===== config.mk =====
export PLATFORM = asap7
export DESIGN_NAME = mem_port_arbiter
export DESIGN_NICKNAME = d
export VERILOG_FILES = /design/src/rtl/mem_port_arbiter.sv
export SDC_FILE = /design/constraint.sdc
export NUM_CORES = 1
export LEC_CHECK = 0
export ABC_AREA = 1
export BUFFER_PORTS_ARGS = -buffer_cell BUFx2_ASAP7_75t_R
export CELL_PAD_IN_SITES_DETAIL_PLACEMENT = 0
export CELL_PAD_IN_SITES_GLOBAL_PLACEMENT = 2
export CORE_ASPECT_RATIO = 1.4
export CORE_UTILIZATION = 17
export CORNER = WC
export DETAILED_ROUTE_END_ITERATION = 10
export PLACE_DENSITY = 0.8
export SLEW_MARGIN = 5
export SYNTH_ARGS = -nofsm -noshare
export SYNTH_HDL_FRONTEND = slang
export SYNTH_SLANG_ARGS = --single-unit
export TNS_END_PERCENT = 1

===== constraint.sdc =====
# times in ps, capacitances in fF
create_clock -name clock -period 335 [get_ports clock]
set_clock_uncertainty 15 [all_clocks]
set_input_delay 0 -clock clock [delete_from_list [all_inputs] [get_ports clock]]
set_output_delay 0 -clock clock [all_outputs]
set_load 2 [all_outputs]

===== src/rtl/mem_port_arbiter.sv =====
// Two-requester arbiter for a single-port RAM: sticky ownership with a burst limit,
// one-cycle read return tagged to its owner. Define ARB_FIXED_PRIO_EN for fixed m0 priority.
module mem_port_arbiter #(
    parameter int ADDR_WIDTH = 8,
    parameter int DATA_WIDTH = 32,
    parameter int MAX_BURST  = 4
) (
    input  logic                  clock,
    input  logic                  reset,
    input  logic                  m0_req,
    input  logic                  m0_we,
    input  logic [ADDR_WIDTH-1:0] m0_addr,
    input  logic [DATA_WIDTH-1:0] m0_wdata,
    output logic                  m0_gnt,
    output logic                  m0_rvalid,
    output logic [DATA_WIDTH-1:0] m0_rdata,
    input  logic                  m1_req,
    input  logic                  m1_we,
    input  logic [ADDR_WIDTH-1:0] m1_addr,
    input  logic [DATA_WIDTH-1:0] m1_wdata,
    output logic                  m1_gnt,
    output logic                  m1_rvalid,
    output logic [DATA_WIDTH-1:0] m1_rdata,
    output logic                  mem_en,
    output logic                  mem_we,
    output logic [ADDR_WIDTH-1:0] mem_addr,
    output logic [DATA_WIDTH-1:0] mem_wdata,
    input  logic [DATA_WIDTH-1:0] mem_rdata
);

    localparam logic [0:0] OWN0 = 1'b0;
    localparam logic [0:0] OWN1 = 1'b1;

    logic [0:0] state_reg, state_next;
    logic [3:0] burst_cnt_reg, burst_cnt_next;
    logic       rd_pend_reg, rd_tag_reg;
    logic       grant_any, grant_sel, grant_we, gnt_valid;

`ifndef ARB_FIXED_PRIO_EN
    localparam logic [3:0] BURST_LIMIT = 4'(MAX_BURST);
    logic owner_req, other_req;
    assign owner_req = (state_reg == OWN1) ? m1_req : m0_req;
    assign other_req = (state_reg == OWN1) ? m0_req : m1_req;
`endif

    always_comb begin
        grant_any      = 1'b0;
        grant_sel      = state_reg;
        state_next     = state_reg;
        burst_cnt_next = burst_cnt_reg;
`ifdef ARB_FIXED_PRIO_EN
        burst_cnt_next = 4'd0;
        if (m0_req) begin
            grant_any  = 1'b1;
            grant_sel  = 1'b0;
            state_next = OWN0;
        end else if (m1_req) begin
            grant_any  = 1'b1;
            grant_sel  = 1'b1;
            state_next = OWN1;
        end
`else
        // The owner keeps the port until it has used its burst while the other side waits.
        if (owner_req && (!other_req || burst_cnt_reg < BURST_LIMIT)) begin
            grant_any = 1'b1;
            grant_sel = state_reg;
            if (burst_cnt_reg < BURST_LIMIT)
                burst_cnt_next = burst_cnt_reg + 4'd1;
        end else if (other_req) begin
            grant_any      = 1'b1;
            grant_sel      = ~state_reg;
            state_next     = ~state_reg;
            burst_cnt_next = 4'd1;
        end else begin
            burst_cnt_next = 4'd0;
        end
`endif
    end

    assign gnt_valid = grant_any & reset;
    assign grant_we  = grant_sel ? m1_we : m0_we;

    assign m0_gnt    = gnt_valid & ~grant_sel;
    assign m1_gnt    = gnt_valid & grant_sel;
    assign mem_en    = gnt_valid;
    assign mem_we    = gnt_valid & grant_we;
    assign mem_addr  = grant_sel ? m1_addr : m0_addr;
    assign mem_wdata = grant_sel ? m1_wdata : m0_wdata;

    // Gating with reset keeps a read in flight from surfacing while reset is asserted.
    assign m0_rvalid = reset & rd_pend_reg & ~rd_tag_reg;
    assign m1_rvalid = reset & rd_pend_reg & rd_tag_reg;
    assign m0_rdata  = mem_rdata;
    assign m1_rdata  = mem_rdata;

    always_ff @(posedge clock) begin
        if (!reset) begin
            state_reg     <= OWN0;
            burst_cnt_reg <= 4'd0;
            rd_pend_reg   <= 1'b0;
            rd_tag_reg    <= 1'b0;
        end else begin
            state_reg     <= state_next;
            burst_cnt_reg <= burst_cnt_next;
            rd_pend_reg   <= grant_any & ~grant_we;
            rd_tag_reg    <= grant_sel;
        end
    end

endmodule


==> impl_metrics.json, run 1 <==
{
  "synth_nets": 373,
  "final_antenna_net_count": 0,
  "maxCapViolations": 0,
  "synthCells": 255,
  "synth_warnings": 1,
  "final_cell_area_um2": 47.9,
  "rsz0062_at_grt": "true",
  "slew_headroom_pct": 67.6,
  "synth_comb_area_leader": "simple AND/OR/NAND/NOR gates",
  "status": "finished, violations left",
  "yosysTopAreaCell": "NAND2x2",
  "cts_tree": "done",
  "dpl_worst_slack_ps": -86.1,
  "grt_pass1_vias": 2606,
  "seq_area_frac_synth_pct": 6.13,
  "wl_m2_um": 229,
  "nFillCells": 717,
  "portBuffers": 131,
  "synth_fa_ha_area_share_pct": 0,
  "powerDensity_nw_per_um2": 5060,
  "grt_overflow_total": 0,
  "dieArea_um2": 225,
  "dp_hpwl_um": 619,
  "die_w_um": 13.0,
  "io_pins": 228,
  "critPathArrivalTime_ps": 458,
  "cts_buffers": 3,
  "gp_congestion": 0.508,
  "fin_crit_ps": 473,
  "largest_reg_flops": 4,
  "avgRoutedWirePerCell_um": 1.65,
  "syn_area_per_cell_um2": 0.112,
  "max_clock_freq_ghz": 2.12,
  "drcViolationCount": 0,
  "finalHoldViolations": 0,
  "die_h_um": 17.3,
  "setup_viol": 48,
  "synthesis.area_um2": 28.6,
  "ys_top_cells_by_area": "NAND2x2 (41%), BUFx2 (17%), NAND2x1 (15%)",
  "hp-class": "input port to flop",
  "nets": 510,
  "ys_ff_latch": 6,
  "m3WireLength_um": 404,
  "initial_core_util_pct": 17.3,
  "fin_tns_setup_ps": -5766,
  "layout-drive-gt1-share_pct": 84.6,
  "cts.sinks": 6,
  "vdd_drop_max_mv": 1.43,
  "rows": 56,
  "wl_um": 829,
  "period_share_pct": 141,
  "drt_iter0_markers": 3,
  "required_ps": 320,
  "antennaDiodeCount": 0,
  "dr_total_vias": 2421,
  "synthSimpleGateAreaFrac_pct": 61.7,
  "syn_to_final_growth_pct": 67.6,
  "dpl_cell_area_um2": 37.1,
  "drt-vias-per-instance": 4.82,
  "end_kind": "output port",
  "leakage_nw": 594,
  "clockRootBuffer": "BUFx4",
  "criticalPathCategory": "flop to output port",
  "dr_wl_m4_um": 97,
  "startpoint_type": "flop",
  "synth_top_cell_area_share_pct": 40.8,
  "maxSlewViolCount": 0,
  "grt_max_degree": 23,
  "cts_htree_levels": 1,
  "clk_path_buf_depth": 2,
  "grt_pass1_wl_mm": 1.18,
  "first_pass_iters": 2,
  "insertion_delay_ps": 64,
  "worst-slew-pin-transition_ps": 104,
  "synth_compound_area_share_pct": 5.62,
  "crit_path_max_fanout": 7,
  "core-area_um2": 165,
  "setup_ws_ps": -138,
  "grtUsageTotal_pct": 3.98,
  "path_clk_slew_ps": 17,
  "violations": "setup timing",
  "synth.distinct_cells": 22,
  "synth_xor_xnor_area_share_pct": 0.562
}
## stage by stage
| step | instances | hold WS, ps | power [W] | util, % |
|---|---|---|---|---|
| finish | 502 | 5.32 | 0.000242 | 29.0 |
| global route | 502 | 7.83 | 0.000252 | 29.0 |
| CTS | 494 | 4.54 | 0.000199 | 25.3 |
| detailed placement | 448 | -14.9 | 0.000155 | 22.5 |
| global placement | 448 | -14.9 | 0.000154 | 22.5 |
| floorplan | 255 | -1.17 | 0.000130 | - |
## layout by cell type, fill, tap and decap left out
master | netlist | layout
INVx1 | 11 | 11
NAND3x1 | 2 | 2
BUFx16f | 0 | 1
BUFx12f | 5 | 13
BUFx4 | 0 | 3
NAND2x2 | 80 | 109
DFFHQNx1 | 6 | 6
BUFx2 | 65 | 139
OAI21x1 | 5 | 5
BUFx6f | 4 | 34
NOR2x2 | 2 | 4
INVx4 | 1 | 1
NAND2x1 | 48 | 19
AO21x1 | 1 | 1
BUFx4f | 0 | 1
INVx2 | 1 | 1
NOR2x1 | 8 | 6
AOI21x1 | 6 | 6
AND2x2 | 2 | 2
INVx3 | 1 | 1
AO21x2 | 1 | 1
INVx8 | 0 | 1
BUFx3 | 0 | 18
AO22x1 | 1 | 1
XOR2x2 | 1 | 1
AND3x1 | 3 | 3
## path summary, 6_finish.rpt
check             cells past startpoint               end  slack (ps)             start
setup reg to reg                      9        rd_tag_reg         -26        rd_tag_reg
hold / removal                        4  burst_cnt_reg[2]           5             reset
setup / recovery                     11     mem_wdata[31]        -138        rd_tag_reg
hold reg to reg                       2  burst_cnt_reg[1]          90  burst_cnt_reg[1]
## cell usage after synthesis, drive strengths merged
| cell type | count |
|---|---|
| AND2 | 2 |
| DFFHQN | 6 |
| OAI21 | 5 |
| AO22 | 1 |
| NAND2 | 128 |
| INV | 15 |
| BUF | 74 |
| AOI21 | 6 |
| AND3 | 3 |
| NOR2 | 10 |
| AO21 | 2 |
| XOR2 | 1 |
| NAND3 | 2 |
## layer usage
| metal | track usage (%) | vias to the layer above | part of all wire (%) |
|---|---|---|---|
| M1 | - | 966 | - |
| M2 | 6.83 | 1086 | 28 |
| M3 | 8.22 | 237 | 49 |
| M4 | 1.70 | 132 | 12 |
| M5 | 2.70 | 0 | 12 |
| M6 | 0 | 0 | 0 |
| M7 | 0 | - | 0 |
## kinds of logic after synthesis
| kind of cell | count (synthesis) |
|---|---|
| AO/OA/AOI/OAI | 14 |
| XOR/XNOR | 1 |
| buffers and inverters | 89 |
| AND/OR/NAND/NOR | 145 |
| flip-flops | 6 |
## critical path, stage by stage (launching register included)
cell,delay [ps]
DFFHQNx1,80
BUFx6f,42
NOR2x2,23
INVx1,15
AO21x2,49
BUFx6f,32
NAND2x2,17
BUFx12f,36
BUFx12f,32
NAND2x1,15
NAND2x1,18
BUFx3,29
## final cells by class
type	count	area [µm²]	area share (%)
repair buffers	206	20.5	42.9
multi-input cells	160	21.2	44.3
clock buffers	3	0.306	0.640
inverters	15	0.846	1.77
well taps	112	3.27	6.82
flip-flops and latches	6	1.75	3.66
## repair_timing
action                     CTS  global route
hold endpoints to repair    69             0
resized for setup           22           120
setup buffers                4             3
cloned                       1             5
pin swaps                    1            54
hold buffers                38             0
setup endpoints to repair   46            49
## where the power goes
part	switching (W)	leakage (nW)	internal, W	total [W]
Sequential	0.000000343	16.1	0.0000180	0.0000184
Clock	0.00000575	4.95	0.0000125	0.0000182
Combinational	0.0000985	573	0.000107	0.000206
No activity file was read; power rests on OpenSTA's default activity.
==> run 2: changes to the inputs <==
Settings changed: BUFFER_PORTS_ARGS -buffer_cell BUFx2_ASAP7_75t_R to unset, CORE_UTILIZATION 17 to 29, DONT_BUFFER_PORTS set to 1, PLACE_DENSITY 0.8 to 0.81.
==> impl_metrics.json, run 2 (synthesized netlist as in run 1, its figures left out) <==
{
  "hp-class": "input port to flop",
  "die_h_um": 13.7,
  "fin_tns_setup_ps": -4665,
  "antennaDiodeCount": 0,
  "startpoint_type": "flop",
  "dp_hpwl_um": 511,
  "slew_headroom_pct": 58.4,
  "setup_ws_ps": -113,
  "clockRootBuffer": "BUFx4",
  "final_cell_mix": "NAND2x2 (114), BUFx2 (59), NAND2x1 (14), INVx1 (11), BUFx6f (10)",
  "wl_um": 700,
  "violations": "setup timing",
  "portBuffers": 0,
  "period_share_pct": 134,
  "core-area_um2": 96.5,
  "maxCapViolations": 0,
  "final_util_pct": 36.0,
  "cts_buffers": 3,
  "dr_total_vias": 1928,
  "total_power_w": 0.000176,
  "grt_pass1_vias": 2042,
  "r2r_setup_slack_ps": -37,
  "dr_wl_m4_um": 98,
  "die_w_um": 10.4,
  "worstPathCellList": "BUFx6f, INVx8, BUFx2, OAI21x1, AOI21x1, NOR2x2, BUFx6f, NAND2x2, NAND2x2",
  "final_cell_area_um2": 34.8,
  "syn_to_final_growth_pct": 21.7,
  "initial_core_util_pct": 29.6,
  "gp_congestion": 0.531,
  "criticalPathCategory": "flop to output port",
  "m3WireLength_um": 326,
  "dieArea_um2": 143,
  "nets": 383,
  "finalHoldViolations": 0,
  "largest_reg_flops": 4,
  "dpl_cell_area_um2": 27.2,
  "wl_m2_um": 188,
  "critPathArrivalTime_ps": 433,
  "powerDensity_nw_per_um2": 5050,
  "crit_path_max_fanout": 7,
  "vdd_drop_max_mv": 1.06,
  "grt_pass1_wl_mm": 1.04,
  "path_clk_slew_ps": 18,
  "end_kind": "output port",
  "maxSlewViolCount": 0,
  "setup_viol": 47,
  "insertion_delay_ps": 65,
  "final_antenna_net_count": 0,
  "cts.sinks": 6,
  "cts_htree_levels": 1,
  "rsz0062_at_grt": "true",
  "status": "finished, violations left",
  "final_common_cell": "NAND2x2",
  "whs_ps": 4.43,
  "grt_overflow_total": 0,
  "worst-slew-pin-transition_ps": 133,
  "drt_iter0_markers": 21,
  "avgRoutedWirePerCell_um": 2.01,
  "clk_path_buf_depth": 2,
  "grtUsageTotal_pct": 5.56,
  "leakage_nw": 374,
  "io_pins": 228,
  "cpMaxStageDelayCell": "DFFHQNx1",
  "grt_max_degree": 16,
  "required_ps": 320,
  "drcViolationCount": 0,
  "cts_tree": "done",
  "critPathMaxStageDelay_ps": 79,
  "rows": 43,
  "max_clock_freq_ghz": 2.23,
  "first_pass_iters": 3,
  "fin_crit_ps": 448,
  "drt-vias-per-instance": 5.52,
  "layout-drive-gt1-share_pct": 79.8
}
run 2: timing repair:
action                     4_1_cts  5_1_grt
cloned                           1        3
setup endpoints to repair       47       49
hold endpoints to repair        70        0
setup buffers                    1        5
resized for setup                8       48
hold buffers                    43        0
pin swaps                        4       27
run 2: final cells by class:
class / instances / area [µm²]
flip-flops and latches: 6 / 1.75
repair buffers: 78 / 7.63
multi-input cells: 161 / 21.7
clock buffers: 3 / 0.306
fillers: 434 / 61.8
inverters: 15 / 0.846
well taps: 86 / 2.51
run 2: path summary, 6_finish.rpt:
kind	from	to	cells after the start
worst max-delay path	rd_tag_reg	mem_wdata[9]	9
worst min-delay path	m1_we	rd_pend_reg	6
worst max register to register	rd_tag_reg	rd_pend_reg	9
worst min register to register	burst_cnt_reg[2]	burst_cnt_reg[2]	2
run 2: metrics by stage:
step           cells  setup WS [ps]
6_report         349           -113
5_1_grt          349           -131
4_1_cts          341           -113
3_5_place_dp     293          -42.7
3_3_place_gp     293          -41.2
2_1_floorplan    255          -42.2
run 2: layer usage:
layer  global-route usage (%)  vias up  part of all wire [%]
M3                       10.6      244                    47
M7                          0        -                     0
M1                          -      713                     -
M4                       3.10      131                    14
M2                       9.73      840                    27
M5                       3.98        0                    12
M6                          0        0                     0
run 2: report_power, final:
group	total (W)	switching, W	internal, W
Combinational	0.000139	0.0000816	0.0000570
Sequential	0.0000184	0.000000318	0.0000180
Clock	0.0000185	0.00000598	0.0000125
Total	0.000176	0.0000879	0.0000875
run 2: critical path, delay by kind of cell, from the launching register on:
| kind | cells | cell delay (ps) |
|---|---|---|
| simple gates | 3 | 91 |
| compound gates | 2 | 61 |
| buf+inv | 4 | 132 |
| flops | 1 | 79 |
==> run 3: changes to the inputs <==
Settings changed: CORE_MARGIN set to 1, CTS_BUF_LIST set to BUFx8_ASAP7_75t_R, PLACE_DENSITY 0.81 to unset, PLACE_DENSITY_LB_ADDON set to 0.1.
==> impl_metrics.json, run 3 (synthesized netlist as in run 1, its figures left out) <==
{
  "finalHoldViolations": 0,
  "clk_path_buf_depth": 2,
  "drt_iter0_markers": 18,
  "maxCapViolations": 0,
  "dieArea_um2": 143,
  "startpoint": "rd_tag_reg",
  "highest_layer": "M5",
  "syn_to_final_growth_pct": 17.3,
  "dpl_worst_slack_ps": -64.3,
  "cts_htree_levels": 1,
  "avgRoutedWirePerCell_um": 2.01,
  "core-area_um2": 96.5,
  "dr_wl_m4_um": 84,
  "final_util_pct": 34.7,
  "die_w_um": 10.4,
  "grt_max_degree": 23,
  "startpoint_type": "flop",
  "max_clock_freq_ghz": 2.30,
  "period_share_pct": 130,
  "maxSlewViolCount": 0,
  "status": "finished, violations left",
  "hp-start": "m0_we",
  "criticalPathCategory": "flop to output port",
  "worst-slew-pin-transition_ps": 137,
  "first_pass_iters": 2,
  "end_kind": "output port",
  "dp_hpwl_um": 519,
  "grtUsageTotal_pct": 5.87,
  "cts.sinks": 6,
  "cts_tree": "done",
  "grt_pass1_wl_mm": 1.08,
  "setup_viol": 45,
  "rsz0062_at_grt": "true",
  "drcViolationCount": 0,
  "die_h_um": 13.7,
  "setup_ws_ps": -99.3,
  "final_common_cell": "NAND2x2",
  "nets": 375,
  "cts_buffers": 3,
  "leakage_nw": 360,
  "slew_headroom_pct": 57.3,
  "io_pins": 228,
  "dr_total_vias": 1878,
  "grt_overflow_total": 0,
  "violations": "setup timing",
  "final_cell_mix": "NAND2x2 (98), BUFx2 (53), NAND2x1 (30), INVx1 (11), NOR2x2 (7)",
  "portBuffers": 0,
  "wl_um": 687,
  "crit_path_max_fanout": 22,
  "final_antenna_net_count": 0,
  "clockRootBuffer": "BUFx8",
  "path_clk_slew_ps": 14,
  "vdd_drop_max_mv": 1.39,
  "layout-drive-gt1-share_pct": 73.3,
  "antennaDiodeCount": 0,
  "rows": 43,
  "powerDensity_nw_per_um2": 5450,
  "insertion_delay_ps": 58,
  "drt-vias-per-instance": 5.51,
  "fin_crit_ps": 434,
  "initial_core_util_pct": 29.6,
  "r2r_start": "rd_tag_reg",
  "m3WireLength_um": 325,
  "required_ps": 320,
  "largest_reg_flops": 4,
  "critPathArrivalTime_ps": 419,
  "hp-class": "input port to flop",
  "wl_m2_um": 164,
  "gp_congestion": 0.514,
  "grt_pass1_vias": 2128
}
-- run 3: changes by cell type in the layout (fill, tap and decap cells not counted), sizes merged --
cell / change
NOR2: -1
BUF: -7
-- run 3: final timing paths --
| check | to | slack, ps | depth (start not counted) |
|---|---|---|---|
| worst min register to register | burst_cnt_reg[1] | 90 | 2 |
| worst max-delay path | mem_wdata[26] | -99 | 9 |
| worst min-delay path | rd_pend_reg | 4 | 5 |
| worst max register to register | rd_tag_reg | -31 | 9 |
-- run 3: stage by stage --
| step | cell area, µm² | hold slack (ps) | setup TNS (ps) | power [W] | instances |
|---|---|---|---|---|---|
| 2_1_floorplan | 28.6 | -1.17 | -1635 | 0.000130 | 255 |
| 3_3_place_gp | 26.3 | -14.9 | -2187 | 0.000117 | 286 |
| 3_5_place_dp | 26.3 | -14.9 | -2405 | 0.000117 | 286 |
| 4_1_cts | 33.4 | 3.96 | -4093 | 0.000184 | 341 |
| 5_1_grt | 33.5 | 6.84 | -4747 | 0.000190 | 341 |
| 6_report | 33.5 | 3.69 | -4018 | 0.000183 | 341 |
-- run 3: power breakdown --
part	switching, W	internal (W)
logic	0.0000784	0.0000554
clock network	0.00000635	0.0000236
registers	0.000000324	0.0000181
-- run 3: timing repair --
action	CTS	global route
gates resized for setup	48	4
pin swaps	20	3
endpoints found under the hold margin	69	0
setup endpoints to repair	45	49
setup buffers	8	0
hold buffers	40	0
gates cloned	4	0
-- run 3: worst max-delay path, cell delays in order (launching register included) --
cell and delay [ps]:
DFFHQNx1 77, BUFx6f 42, NOR2x2 22, INVx1 14, AO21x2 51, INVx4 18
NOR2x2 23, BUFx16f 49, NAND2x2 30, NAND2x2 19
-- run 3: cell type report --
cell class                 instances  area [µm²]
clock buffer                       3       0.525
timing repair buffer              71        7.09
sequential                         6        1.75
multi-input combinational        160        20.8
inverter                          15       0.846
fill                             475        63.1
tap                               86        2.51
-- run 3: per-layer routing --
metal	track usage [%]	up-vias
M1	-	696
M2	9.10	810
M3	11.8	222
M4	3.10	150
M5	4.96	0
M6	0	0
M7	0	-
